### src/rtl/kiwi_chan_accum.sv
// kiwi_chan_accum -- multi-channel streaming accumulator.
//
// Tagged input beats are summed into per-channel accumulators. A burst closes
// on in_last or when MAX_BEATS beats have been taken on a channel. Each closed
// burst is emitted as one result through a single valid/ready output register.
// A flush sweep walks every channel once and drains any partial sums, which
// lets the producer end a run cleanly.
//
// Ports:
//   clk        rising-edge clock
//   reset      asynchronous reset, active low
//   in_valid / in_ready / in_chan / in_data / in_last   beat input
//   flush_req  start a drain of all non-empty channels
//   flush_done one-cycle pulse when the sweep completes
//   out_valid / out_ready / out_chan / out_sum / out_count / out_sat  result
//   err_chan   sticky; an out-of-range channel tag was accepted
//
// Optional build macro: KIWI_ACC_SAT_EN
//   defined   -> sums clamp at 2^ACC_W-1 and the result reports out_sat=1
//   undefined -> sums wrap modulo 2^ACC_W and out_sat is tied low
module kiwi_chan_accum #(
  parameter  int DATA_W    = 16,
  parameter  int ACC_W     = 24,
  parameter  int CHANNELS  = 4,
  parameter  int MAX_BEATS = 16,
  localparam int CH_W      = (CHANNELS > 1) ? $clog2(CHANNELS) : 1,
  localparam int CNT_W     = $clog2(MAX_BEATS + 1)
) (
  input  logic              clk,
  input  logic              reset,
  input  logic              in_valid,
  output logic              in_ready,
  input  logic [CH_W-1:0]   in_chan,
  input  logic [DATA_W-1:0] in_data,
  input  logic              in_last,
  input  logic              flush_req,
  output logic              flush_done,
  output logic              out_valid,
  input  logic              out_ready,
  output logic [CH_W-1:0]   out_chan,
  output logic [ACC_W-1:0]  out_sum,
  output logic [CNT_W-1:0]  out_count,
  output logic              out_sat,
  output logic              err_chan
);

  localparam logic [CH_W:0]    CH_LIM   = (CH_W+1)'(CHANNELS);
  localparam logic [CH_W-1:0]  LAST_IDX = CH_W'(CHANNELS - 1);
  localparam logic [CNT_W-1:0] MAXB     = CNT_W'(MAX_BEATS);

  typedef enum logic {S_RUN = 1'b0, S_FLUSH = 1'b1} state_t;

  state_t                           r_state, w_state_nxt;
  logic [CHANNELS-1:0][ACC_W-1:0]   r_acc;
  logic [CHANNELS-1:0][CNT_W-1:0]   r_cnt;
  logic [CH_W-1:0]                  r_fidx;
  logic                             r_flush_done;
  logic                             r_err;
  logic                             r_out_valid;
  logic [CH_W-1:0]                  r_out_chan;
  logic [ACC_W-1:0]                 r_out_sum;
  logic [CNT_W-1:0]                 r_out_cnt;

  logic                             w_slot_free, w_flush_step;
  logic                             w_chan_ok, w_beat, w_close, w_emit_beat;
  logic [CH_W-1:0]                  w_ci;
  logic [ACC_W-1:0]                 w_acc_sel, w_nsum, w_facc;
  logic [CNT_W-1:0]                 w_cnt_sel, w_ncnt, w_fcnt;
  logic                             w_flush_emit;

  // ---------------- FSM: state register ----------------
  always_ff @(posedge clk or negedge reset) begin
    if (!reset) r_state <= S_RUN;
    else        r_state <= w_state_nxt;
  end

  // ---------------- FSM: next state ----------------
  always_comb begin
    w_state_nxt = r_state;
    case (r_state)
      S_RUN:   if (flush_req) w_state_nxt = S_FLUSH;
      S_FLUSH: if (w_slot_free && r_fidx == LAST_IDX) w_state_nxt = S_RUN;
      default: w_state_nxt = S_RUN;
    endcase
  end

  // ---------------- FSM: outputs ----------------
  assign w_slot_free = !r_out_valid || out_ready;
  always_comb begin
    in_ready     = (r_state == S_RUN) && w_slot_free;
    // The sweep index only advances when a result could be loaded, so an
    // empty channel also waits out backpressure; this keeps the cost simple.
    w_flush_step = (r_state == S_FLUSH) && w_slot_free;
  end

  // ---------------- beat datapath ----------------
  assign w_chan_ok = ({1'b0, in_chan} < CH_LIM);
  // Out-of-range tags never touch state, but the read mux still needs a
  // legal index.
  assign w_ci      = w_chan_ok ? in_chan : '0;
  assign w_acc_sel = r_acc[w_ci];
  assign w_cnt_sel = r_cnt[w_ci];
  assign w_ncnt    = w_cnt_sel + CNT_W'(1);

`ifdef KIWI_ACC_SAT_EN
  logic [CHANNELS-1:0] r_sat;
  logic                r_out_sat;
  logic [ACC_W:0]      w_sum_ext;
  logic                w_nsat;
  assign w_sum_ext = {1'b0, w_acc_sel} + {1'b0, ACC_W'(in_data)};
  // Once a channel has clamped it stays clamped until the burst closes.
  assign w_nsat    = r_sat[w_ci] | w_sum_ext[ACC_W];
  assign w_nsum    = w_nsat ? {ACC_W{1'b1}} : w_sum_ext[ACC_W-1:0];
  assign out_sat   = r_out_sat;
`else
  assign w_nsum    = w_acc_sel + ACC_W'(in_data);
  assign out_sat   = 1'b0;
`endif

  assign w_beat       = in_valid && in_ready && w_chan_ok;
  assign w_close      = in_last || (w_ncnt == MAXB);
  assign w_emit_beat  = w_beat && w_close;

  assign w_facc       = r_acc[r_fidx];
  assign w_fcnt       = r_cnt[r_fidx];
  assign w_flush_emit = w_flush_step && (w_fcnt != '0);

  // ---------------- per-channel accumulators ----------------
  // Beats and flush emits never coincide: in_ready is low during FLUSH.
  always_ff @(posedge clk or negedge reset) begin
    if (!reset) begin
      r_acc <= '0;
      r_cnt <= '0;
`ifdef KIWI_ACC_SAT_EN
      r_sat <= '0;
`endif
    end else begin
      for (int i = 0; i < CHANNELS; i++) begin
        if (w_beat && w_ci == CH_W'(i)) begin
          if (w_close) begin
            r_acc[i] <= '0;
            r_cnt[i] <= '0;
`ifdef KIWI_ACC_SAT_EN
            r_sat[i] <= 1'b0;
`endif
          end else begin
            r_acc[i] <= w_nsum;
            r_cnt[i] <= w_ncnt;
`ifdef KIWI_ACC_SAT_EN
            r_sat[i] <= w_nsat;
`endif
          end
        end else if (w_flush_emit && r_fidx == CH_W'(i)) begin
          r_acc[i] <= '0;
          r_cnt[i] <= '0;
`ifdef KIWI_ACC_SAT_EN
          r_sat[i] <= 1'b0;
`endif
        end
      end
    end
  end

  // ---------------- flush sweep, error flag ----------------
  always_ff @(posedge clk or negedge reset) begin
    if (!reset) begin
      r_fidx       <= '0;
      r_flush_done <= 1'b0;
      r_err        <= 1'b0;
    end else begin
      r_flush_done <= w_flush_step && (r_fidx == LAST_IDX);
      if (w_flush_step)
        r_fidx <= (r_fidx == LAST_IDX) ? '0 : r_fidx + CH_W'(1);
      if (in_valid && in_ready && !w_chan_ok)
        r_err <= 1'b1;
    end
  end

  // ---------------- output register ----------------
  // Loading is gated by slot_free, so a consumed result is replaced in the
  // same cycle and back-to-back results carry no bubble.
  always_ff @(posedge clk or negedge reset) begin
    if (!reset) begin
      r_out_valid <= 1'b0;
      r_out_chan  <= '0;
      r_out_sum   <= '0;
      r_out_cnt   <= '0;
`ifdef KIWI_ACC_SAT_EN
      r_out_sat   <= 1'b0;
`endif
    end else if (w_slot_free) begin
      if (w_emit_beat) begin
        r_out_valid <= 1'b1;
        r_out_chan  <= w_ci;
        r_out_sum   <= w_nsum;
        r_out_cnt   <= w_ncnt;
`ifdef KIWI_ACC_SAT_EN
        r_out_sat   <= w_nsat;
`endif
      end else if (w_flush_emit) begin
        r_out_valid <= 1'b1;
        r_out_chan  <= r_fidx;
        r_out_sum   <= w_facc;
        r_out_cnt   <= w_fcnt;
`ifdef KIWI_ACC_SAT_EN
        r_out_sat   <= r_sat[r_fidx];
`endif
      end else begin
        r_out_valid <= 1'b0;
      end
    end
  end

  assign flush_done = r_flush_done;
  assign err_chan   = r_err;
  assign out_valid  = r_out_valid;
  assign out_chan   = r_out_chan;
  assign out_sum    = r_out_sum;
  assign out_count  = r_out_cnt;

endmodule

### config.mk
export PLATFORM = ihp-sg13g2
export DESIGN_NAME = kiwi_chan_accum
export DESIGN_NICKNAME = d
export VERILOG_FILES = /design/src/rtl/kiwi_chan_accum.sv
export SDC_FILE = /design/constraint.sdc
export NUM_CORES = 1
export LEC_CHECK = 0
export BUFFER_PORTS_ARGS = -buffer_cell sg13g2_buf_4
export CAP_MARGIN = 20
export CORE_UTILIZATION = 60
export DETAILED_ROUTE_END_ITERATION = 7
export GPL_ROUTABILITY_DRIVEN = 1
export PLACE_DENSITY = 0.81
export REMOVE_ABC_BUFFERS = 1
export SETUP_SLACK_MARGIN = 0.15
export SYNTH_ARGS = -nofsm -noshare
export SYNTH_HDL_FRONTEND = slang
export SYNTH_SLANG_ARGS = --single-unit
export TNS_END_PERCENT = 1
### constraint.sdc
create_clock -name clk -period 2 [get_ports clk]
set_input_delay 0.1 -clock clk [delete_from_list [all_inputs] [get_ports clk]]
set_output_delay 0.1 -clock clk [all_outputs]
set_load 0.005 [all_outputs]
# Word level (Yosys, flattened, before mapping)
# Cells that the tools add are included.
[op_classes]
reduce_logical = 27
muxes = 38
eq_ne = 7
add_sub_neg = 3
bitwise = 1
order_cmp = 2
[ops]
columns = ["operator", "n"]
rows = [
  ["$mux W24", 13],
  ["$bmux W24 S2", 2],
  ["$mux W5", 13],
  ["$add A24 B16 Y24", 1],
  ["$bmux W5 S2", 2],
  ["$logic_and A1 B1 Y1", 15],
  ["$reduce_bool A2 Y1", 5],
  ["$eq A2 B2 Y1 const B", 4],
  ["$lt A2 B3 Y1 const B", 2],
  ["$mux W2", 3],
  ["$add A5 B1 Y5 const B", 1],
  ["$eq A5 B5 Y1 const B", 1],
  ["$reduce_bool A5 Y1", 1],
  ["$eq A2 B1 Y1 const B", 2],
  ["$logic_not A2 Y1", 2],
  ["$mux W1", 4],
  ["$add A2 B1 Y2 const B", 1],
  ["$logic_or A1 B1 Y1", 2],
  ["$pmux W1 S2", 1],
  ["$reduce_and A2 Y1", 1],
  ["$logic_not A1 Y1", 1],
  ["$not A1 Y1", 1],
]
[totals]
input_bits = 24
out_inout_bits = 36
reg_bits = 152
wordCells = 93

# Logic depth before layout (Yosys ltp)
# Gate-level depths: netlist (run 1).
[logic_depth]
ltp_word = 8
mapped_depth = 16
mapped_depth_nobuf = 9

# Worst setup path before layout (run 1)
# Ideal clock, no wire load.
[synth_path]
path_type = "input-to-reg"
from = "input port in_chan[0]"
to = "register r_acc[17] in the netlist's numbering"
n_path_buf = 6
t_required_ps = 1879
t_arrival_ps = 1635
stages = 15
setup_ps = 121
setup_slack_ps = 244
path_cell_list = "buf_8 > mux4_1 > buf_2 > xnor2_1 > nor4_1 > nand2_1 > a21o_2 > buf_8 > a21o_1 > buf_2 > nand3_1 > buf_8 > buf_8 > nand4_1 > nand3_1"
[synth_via]
elab_chain_len = 7
elab_cells_between_ends = 13
[synth_lines]
columns = ["item", "line", "source"]
rows = [
  ["start, declared", "33", "input logic [CH_W-1:0] in_chan,"],
  ["parallel branches: the longest is 7 deep, another holds $add A24 B16 Y24", "n/a", ""],
  ["end signal, assigned by index", "147", "r_acc[i] <= w_nsum;"],
  ["end, declared", "54", "logic [CHANNELS-1:0][ACC_W-1:0] r_acc;"],
]
# Several ways; the timed one is not identified. The select of a mux whose other input is x is not followed.
# A chain may end at the register's enable or synchronous reset.

# Worst setup path after layout (run 1)
[layout_path]
from = "register r_acc[2] in the netlist's numbering"
to = "register r_out_sum[22] (netlist: out_sum[22])"
[layout_via]
elab_chain_len = 4
[layout_lines]
columns = ["item", "line", "source"]
rows = [
  ["$bmux W24 S2", "101", "assign w_acc_sel = r_acc[w_ci];"],
  ["$mux W24 (not written as such)", "101", ""],
  ["$add A24 B16 Y24", "116", "assign w_nsum = w_acc_sel + ACC_W'(in_data);"],
  ["$mux W24", "192", "if (w_emit_beat) begin"],
  ["end signal, assigned", "195", "r_out_sum <= w_nsum;"],
  ["end signal, assigned", "203", "r_out_sum <= w_facc;"],
  ["end, declared", "61", "logic [ACC_W-1:0] r_out_sum;"],
]
# No other way between the ends. The select of a mux whose other input is x is not followed.

==> impl_metrics.csv, run 1 <==
group,metric,value,unit
worst_setup_path,cp_top_family,"compound AO/OA/AOI/OAI gates",
worst_setup_path,cp-end-kind,"register",
worst_setup_path,cpMaxStageDelayCell,"mux4_1",
clock_tree,path_clk_slew,0.03,ns
place,dp_hpwl,30.1,mm
route,wl,43.1,mm
grt,grt_util_all_layers,13.3,%
worst_setup_path,worstSetupEndpoint,"out_sum[22]",
hold_path,hold_class,"in2reg",
worst_setup_path,r2r-start,"r_acc[2]",
finish,final_common_cell,"buf_1",
synthesis,synth.yosys.seq_area_share,42.3,%
timing,finClkSkew,0.00589,ns
finish,antenna_cells,0,
run,drv_cap,0,
worst_setup_path,worst-path-buf-inv,4,
synthesis,syn_area,17600,µm²
finish,syn_to_final_growth,21.4,%
synthesis,synth_comb_area_leader,"simple AND/OR/NAND/NOR gates",
timing,fmax,0.490,GHz
synthesis,synthMuxAreaShare,14.0,%
worst_setup_path,critical-path-max-stage-delay,0.23,ns
worst_setup_path,start_kind,"register",
route,via_count,9621,
clock_tree,cts_tree,"built",
synthesis,synth-simple-area-share,21.4,%
synthesis,avgSynthCellArea,16.8,µm²
worst_setup_path,criticalPathCategory,"reg2reg",
worst_setup_path,cp-startpoint,"r_acc[2]",
timing,rsz0062_at_grt,"yes",
synthesis,synth.distinct_cells,34,
worst_setup_path,path_max_fanout,5,
finish,layout.nets,1309,
worst_setup_path,r2r_setup_slack,-0.04,ns
worst_setup_path,cp.required,2.24,ns
finish,layout_common_cells,"buf_1 (159), dfrbpq_1 (143), nand2_1 (136)",
power,peakVddDrop,18.6,mV
clock_tree,h-tree-depth,5,
synthesis,synth_top_area_cell,"dfrbpq_1",
route,wire_per_inst,33.4,µm
place,numPortBuffers,57,
worst_setup_path,reg2reg_depth,13,
grt,grt_max_degree,17,
die,floorplan.rows,44,
clock_tree,cts_made_buffers,49,
worst_setup_path,cp.depth,13,
finish,fillCellCount,1076,
run_status,violations,"max-fanout violations, negative setup slack",
timing,finalCriticalPeriod,2.04,ns
finish,drive_above_1_share,17.7,%
timing,setup_viol,6,
die,n_tap_cell,0,
grt,antenna_found_initial,0,
route,drtIter0Drc,953,
synthesis,synth_xor_area_share,2.97,%
timing,drv_fanout,1,
power,power_density,655,nW/µm²
run_status,status,"finished, violations left",
timing,slew_headroom,82.5,%
synthesis,synth_compound_gate_area_share,11.5,%
die,dieArea,42500,µm²
worst_setup_path,critPathArrivalTime,2.28,ns
place,gp_congestion,0.508,
die,io-pin-count,60,
power,p_leak,0.633,µW
clock_tree,root_buffer,"buf_8",
timing,tightest_slew,0.440,ns
synthesis,ys_seq_elements,152,
timing,slew_viol_final,0,
clock_tree,cts_buffer_depth,3,
route,antenna_left,0,
worst_setup_path,timing.rr.end,"out_sum[22]",
grt,grt_pass1_wl,65.6,mm
die,start_util,61.9,%
timing,layout_setup_ws,-0.0395,ns
synthesis,synth_top_area_share,42.3,%
clock_tree,cts_sinks,152,
synthesis,synthCells,1049,
clock_tree,clk_latency,0.37,ns
synthesis,ys_warn_count,1,
grt,grt_pass1_vias,9174,
place,dp_slack,-0.148,ns
worst_setup_path,path_cells,"mux4_1, buf_2, nand3_1, a21oi_2, o21ai_1, a21o_2, buf_1, a21oi_2, o21ai_1, buf_4, buf_1, and3_1, nor4_2",
route,drc_errors,0,
timing,min_period_over_period,102,%
power,total_power,14000,µW
die,core_area,28400,µm²
grt,overflow,0,
route,drtPass1Iterations,5,
synthesis,synth_area_leaders,"dfrbpq_1 (42%), mux4_1 (13%), nand2_1 (5.8%)",
die,die_width,206,µm
route,vias_per_cell,7.45,
die,die_h,206,µm
timing,final_hold_viol_count,0,
[report_power, final]
part,internal (µW),total (µW),switching (µW)
Clock,2380,3480,1090
Combinational,2370,4740,2370
Sequential,5340,5780,442
[worst min path at each step]
| stage | start | endpoint | slack [ns] | cells after the start |
|---|---|---|---|---|
| detailed placement | out_chan[1] | out_chan[1] | 0.28 | 2 |
| floorplan | reset | flush_done | 0.20 | 0 |
| finish | in_chan[0] | out_chan[0] | 0.06 | 4 |
| global placement | out_count[1] | out_count[1] | 0.27 | 2 |
| CTS | in_last | r_cnt[18] | 0.0006 | 4 |
| global route | in_data[15] | out_sum[18] | 0.03 | 3 |
[through the flow]
step	util [%]	TNS [ns]	cells	hold slack [ns]	cell area (µm²)
finish	75.2	-0.0602	1291	0.0556	21400
global route	75.2	-4.51	1291	0.0317	21400
CTS	74.2	0	1274	0.000554	21100
detailed placement	67.5	-2.78	1191	0.284	19200
global placement	67.5	-0.362	1191	0.273	19200
floorplan	-	-113.97	927	0.196	16400
[sequential cells by signal (all words and copies together), names as in the netlist]
name	cells
out_chan	2
r_fidx	2
out_sum	24
out_valid	1
r_cnt	20
r_acc	96
flush_done	1
r_state	1
out_count	5
[kinds of logic after synthesis]
logic type / count (synthesis)
simple gates: 433
compound gates: 202
buf+inv: 153
flops: 152
mux: 72
xor+xnor: 36
other cells: 1
[cell usage after synthesis, drive strengths merged]
cell type and n:
nor2 67, and2 20, nand2b 16, nand3b 2, a21o 12, and3 9, a21oi 36, or2 12
tielo 1, xor2 14, and4 2, buf 123, mux2 14, o21ai 107, mux4 58, dfrbpq 152
nor3 10, or3 4, nor2b 11, inv 30, xnor2 22, a22oi 37, nand3 56, nor4 9
nand2 141, a221oi 10, nand4 74
[metal layers]
| metal | GRT usage [%] | up-vias | routed length [µm] |
|---|---|---|---|
| Metal4 | 1.24 | 6 | 4170 |
| Metal5 | 0 | - | 61 |
| Metal2 | 34.4 | 4543 | 21100 |
| Metal3 | 19.2 | 658 | 17800 |
| Metal1 | - | 4414 | - |
[area by class of cell]
type                            count  area, µm²  area share, %
Multi-Input combinational cell    743       8890           41.6
Clock buffer                       49       1500           7.04
Timing Repair Buffer              307       3290           15.4
Tie cell                            2       14.5         0.0679
Clock inverter                      8       43.5          0.204
Sequential cell                   152       7460           34.9
Inverter                           30        163          0.764
[worst min-delay path, cell delays in order]
cell and delay (ns):
buf_4 0.09, buf_8 0.10, nand2_1 0.05, o21ai_1 0.04
[repair_timing]
| item | in CTS | in global routing |
|---|---|---|
| hold buffers | 3 | 1 |
| endpoints found under the hold margin | 3 | 1 |
| setup buffers | 23 | 16 |
| resized for setup | 22 | 35 |
| endpoints found under the setup margin | 77 | 120 |
| pin swaps | 16 | 61 |
Note: power is estimated with default switching activity, not from simulation.
==> run 2: changes to the inputs <==
--- a/config.mk
+++ b/config.mk
@@ -10,7 +10,9 @@
 export CORE_UTILIZATION = 60
 export DETAILED_ROUTE_END_ITERATION = 7
 export GPL_ROUTABILITY_DRIVEN = 1
+export HOLD_SLACK_MARGIN = 0.03
 export PLACE_DENSITY = 0.81
+export RECOVER_POWER = 100
 export REMOVE_ABC_BUFFERS = 1
 export SETUP_SLACK_MARGIN = 0.15
 export SYNTH_ARGS = -nofsm -noshare
==> run 2 against run 1 <==
The run still ends with max-fanout violations, negative setup slack unresolved. Count of clock-buffer cells in the layout is the same. Critical endpoint unchanged. Via count is essentially flat. Die area is the same. Maximum frequency shrank 0.79%. Cell area shrank 0.41%. Critical path depth is the same. Non-clock buffer count grew 1. Routed wire length grew 0.35%. Combinational power shrank 2%. Sequential cell count is the same. Clock power is essentially flat. Sequential share of layout area grew 0.13 points.
==> impl_metrics.csv, run 2 (synthesized netlist as in run 1, its figures left out) <==
group,metric,value,unit
run_status,status,"finished, violations left",
run_status,violations,"max-fanout violations, negative setup slack",
route,via_count,9620,
die,dieArea,42500,µm²
worst_setup_path,r2r_setup_slack,-0.06,ns
grt,antenna_found_initial,0,
grt,grt_pass1_wl,65.8,mm
timing,setup_viol,16,
finish,layout_common_cells,"buf_1 (172), dfrbpq_1 (145), nand2_1 (138)",
timing,min_period_over_period,103,%
grt,grt-busiest-layer,"Metal2",
timing,fmax,0.486,GHz
grt,grt_pass1_vias,9201,
grt,global_route.usage.metal2,34.6,%
clock_tree,cts_sinks,152,
clock_tree,cts_made_buffers,49,
timing,tightest_slew,0.428,ns
die,io-pin-count,60,
clock_tree,path_clk_slew,0.03,ns
finish,regMostFlops,"r_acc",
place,gp_congestion,0.508,
grt,metal3_usage,19.3,%
route,wire_per_inst,33.4,µm
clock_tree,clk_latency,0.37,ns
die,floorplan.rows,44,
route,drtIter0Drc,933,
timing,final_hold_viol_count,0,
hold_path,hold_start,"in_data[15]",
hold_path,whs_endpoint,"out_sum[18]",
worst_setup_path,cp.required,2.24,ns
timing,finalCriticalPeriod,2.06,ns
worst_setup_path,start_kind,"register",
clock_tree,root_buffer,"buf_8",
grt,use_metal4,1.25,%
route,vias_per_cell,7.45,
timing,holdWs,0.0488,ns
grt,grt_util_all_layers,13.3,%
power,peakVddDrop,19.6,mV
worst_setup_path,cp-end-kind,"register",
finish,largest_reg_flops,96,
route,antenna_left,0,
route,wl,43.2,mm
grt,grt_max_degree,17,
die,die_width,206,µm
worst_setup_path,cp_top_family,"compound AO/OA/AOI/OAI gates",
hold_path,hold_class,"in2reg",
finish,drive_above_1_share,13.9,%
timing,layout_setup_ws,-0.0558,ns
timing,drv_fanout,1,
worst_setup_path,path_max_fanout,5,
timing,rsz0062_at_grt,"yes",
die,die_h,206,µm
finish,syn_to_final_growth,20.9,%
hold_path,hold_depth,3,
worst_setup_path,cpMaxStageDelayCell,"mux4_1",
run,drv_cap,0,
timing,slew_headroom,82.9,%
die,n_tap_cell,0,
finish,final_common_cell,"buf_1",
place,numPortBuffers,57,
finish,layout.nets,1310,
timing,slew_viol_final,0,
finish,antenna_cells,0,
finish,fin_cells,1292,
clock_tree,cts_tree,"built",
worst_setup_path,criticalPathCategory,"reg2reg",
power,p_leak,0.628,µW
grt,overflow,0,
worst_setup_path,worst-path-buf-inv,4,
route,drtPass1Iterations,7,
power,total_power,13900,µW
clock_tree,cts_buffer_depth,3,
route,drc_errors,0,
power,power_density,653,nW/µm²
worst_setup_path,r2r-start,"r_acc[2]",
timing,finClkSkew,0.00546,ns
die,core_area,28400,µm²
place,place_inst,1191,
worst_setup_path,timing.rr.end,"out_sum[22]",
worst_setup_path,critPathArrivalTime,2.29,ns
place,dp_hpwl,30.1,mm
die,start_util,61.9,%
worst_setup_path,critical-path-max-stage-delay,0.23,ns
clock_tree,h-tree-depth,5,
worst_setup_path,path_cells,"mux4_1, buf_2, nand3_1, a21oi_2, o21ai_1, a21o_2, buf_1, a21oi_2, o21ai_1, buf_4, buf_1, and3_1, nor4_2",
worst_setup_path,reg2reg_depth,13,
run 2: cell types whose count changed in the layout (fill, tap and decap cells not counted), moves of 4 or more:
cell	before	now
buf_4	68	29
buf_1	159	172
buf_2	50	46
dlygate4sd2_1	0	33
run 2: where the power goes:
group          total [µW]  switching (µW)  internal (µW)
combinational        4660            2370           2290
sequential           5760             422           5330
clock                3480            1090           2380
total               13900            3880          10000
run 2: final cells by class:
type / instances / area [µm²]
Multi-Input combinational cell: 743 / 8880
Sequential cell: 152 / 7460
Fill cell: 1091 / 7140
Timing Repair Buffer: 308 / 3220
Clock buffer: 49 / 1500
Inverter: 30 / 163
Clock inverter: 8 / 43.5
Tie cell: 2 / 14.5
run 2: worst max-delay path by stage:
stage / start / endpoint / slack (ns) / depth (start not counted)
after global routing: r_acc[2] / out_sum[22] / -0.15 / 13
after CTS: r_acc[25] / out_sum[23] / 0.09 / 11
after detailed placement: in_chan[1] / out_sum[22] / -0.15 / 12
after floorplan: r_fidx[1] / r_acc[62] / -1.06 / 8
final: r_acc[2] / out_sum[22] / -0.06 / 13
after global placement: in_chan[1] / out_sum[23] / -0.05 / 12
run 2: worst register-to-register path, delay by kind of cell, from the launching register on:
family | cells | stage delay, ns
AOI/OAI and AO/OA | 5 | 0.76
muxes | 1 | 0.23
and+or+nand+nor | 3 | 0.32
DFF | 1 | 0.21
buffers and inverters | 4 | 0.42
run 2: what timing repair did:
action | CTS | global route
endpoints found under the hold margin | 9 | 0
pin swaps | 16 | 61
hold buffers | 4 | 0
setup endpoints to repair | 77 | 120
gates resized for setup | 22 | 33
setup buffers | 23 | 17
gates cloned | 0 | 0
run 2: per-layer routing:
layer	part of all wire, %	wire (µm)
Metal2	49	21100
Metal3	41	17800
Metal4	9.8	4230
Metal5	0.19	81
run 2: stage by stage:
step	cell area [µm²]	setup TNS (ns)	worst slack, ns	utilization, %
floorplan	16400	-113.97	-1.06	-
global placement	19200	-0.362	-0.0519	67.5
detailed placement	19200	-2.78	-0.148	67.5
CTS	21100	0	0.0910	74.2
global route	21300	-5.37	-0.149	74.9
finish	21300	-0.279	-0.0558	74.9
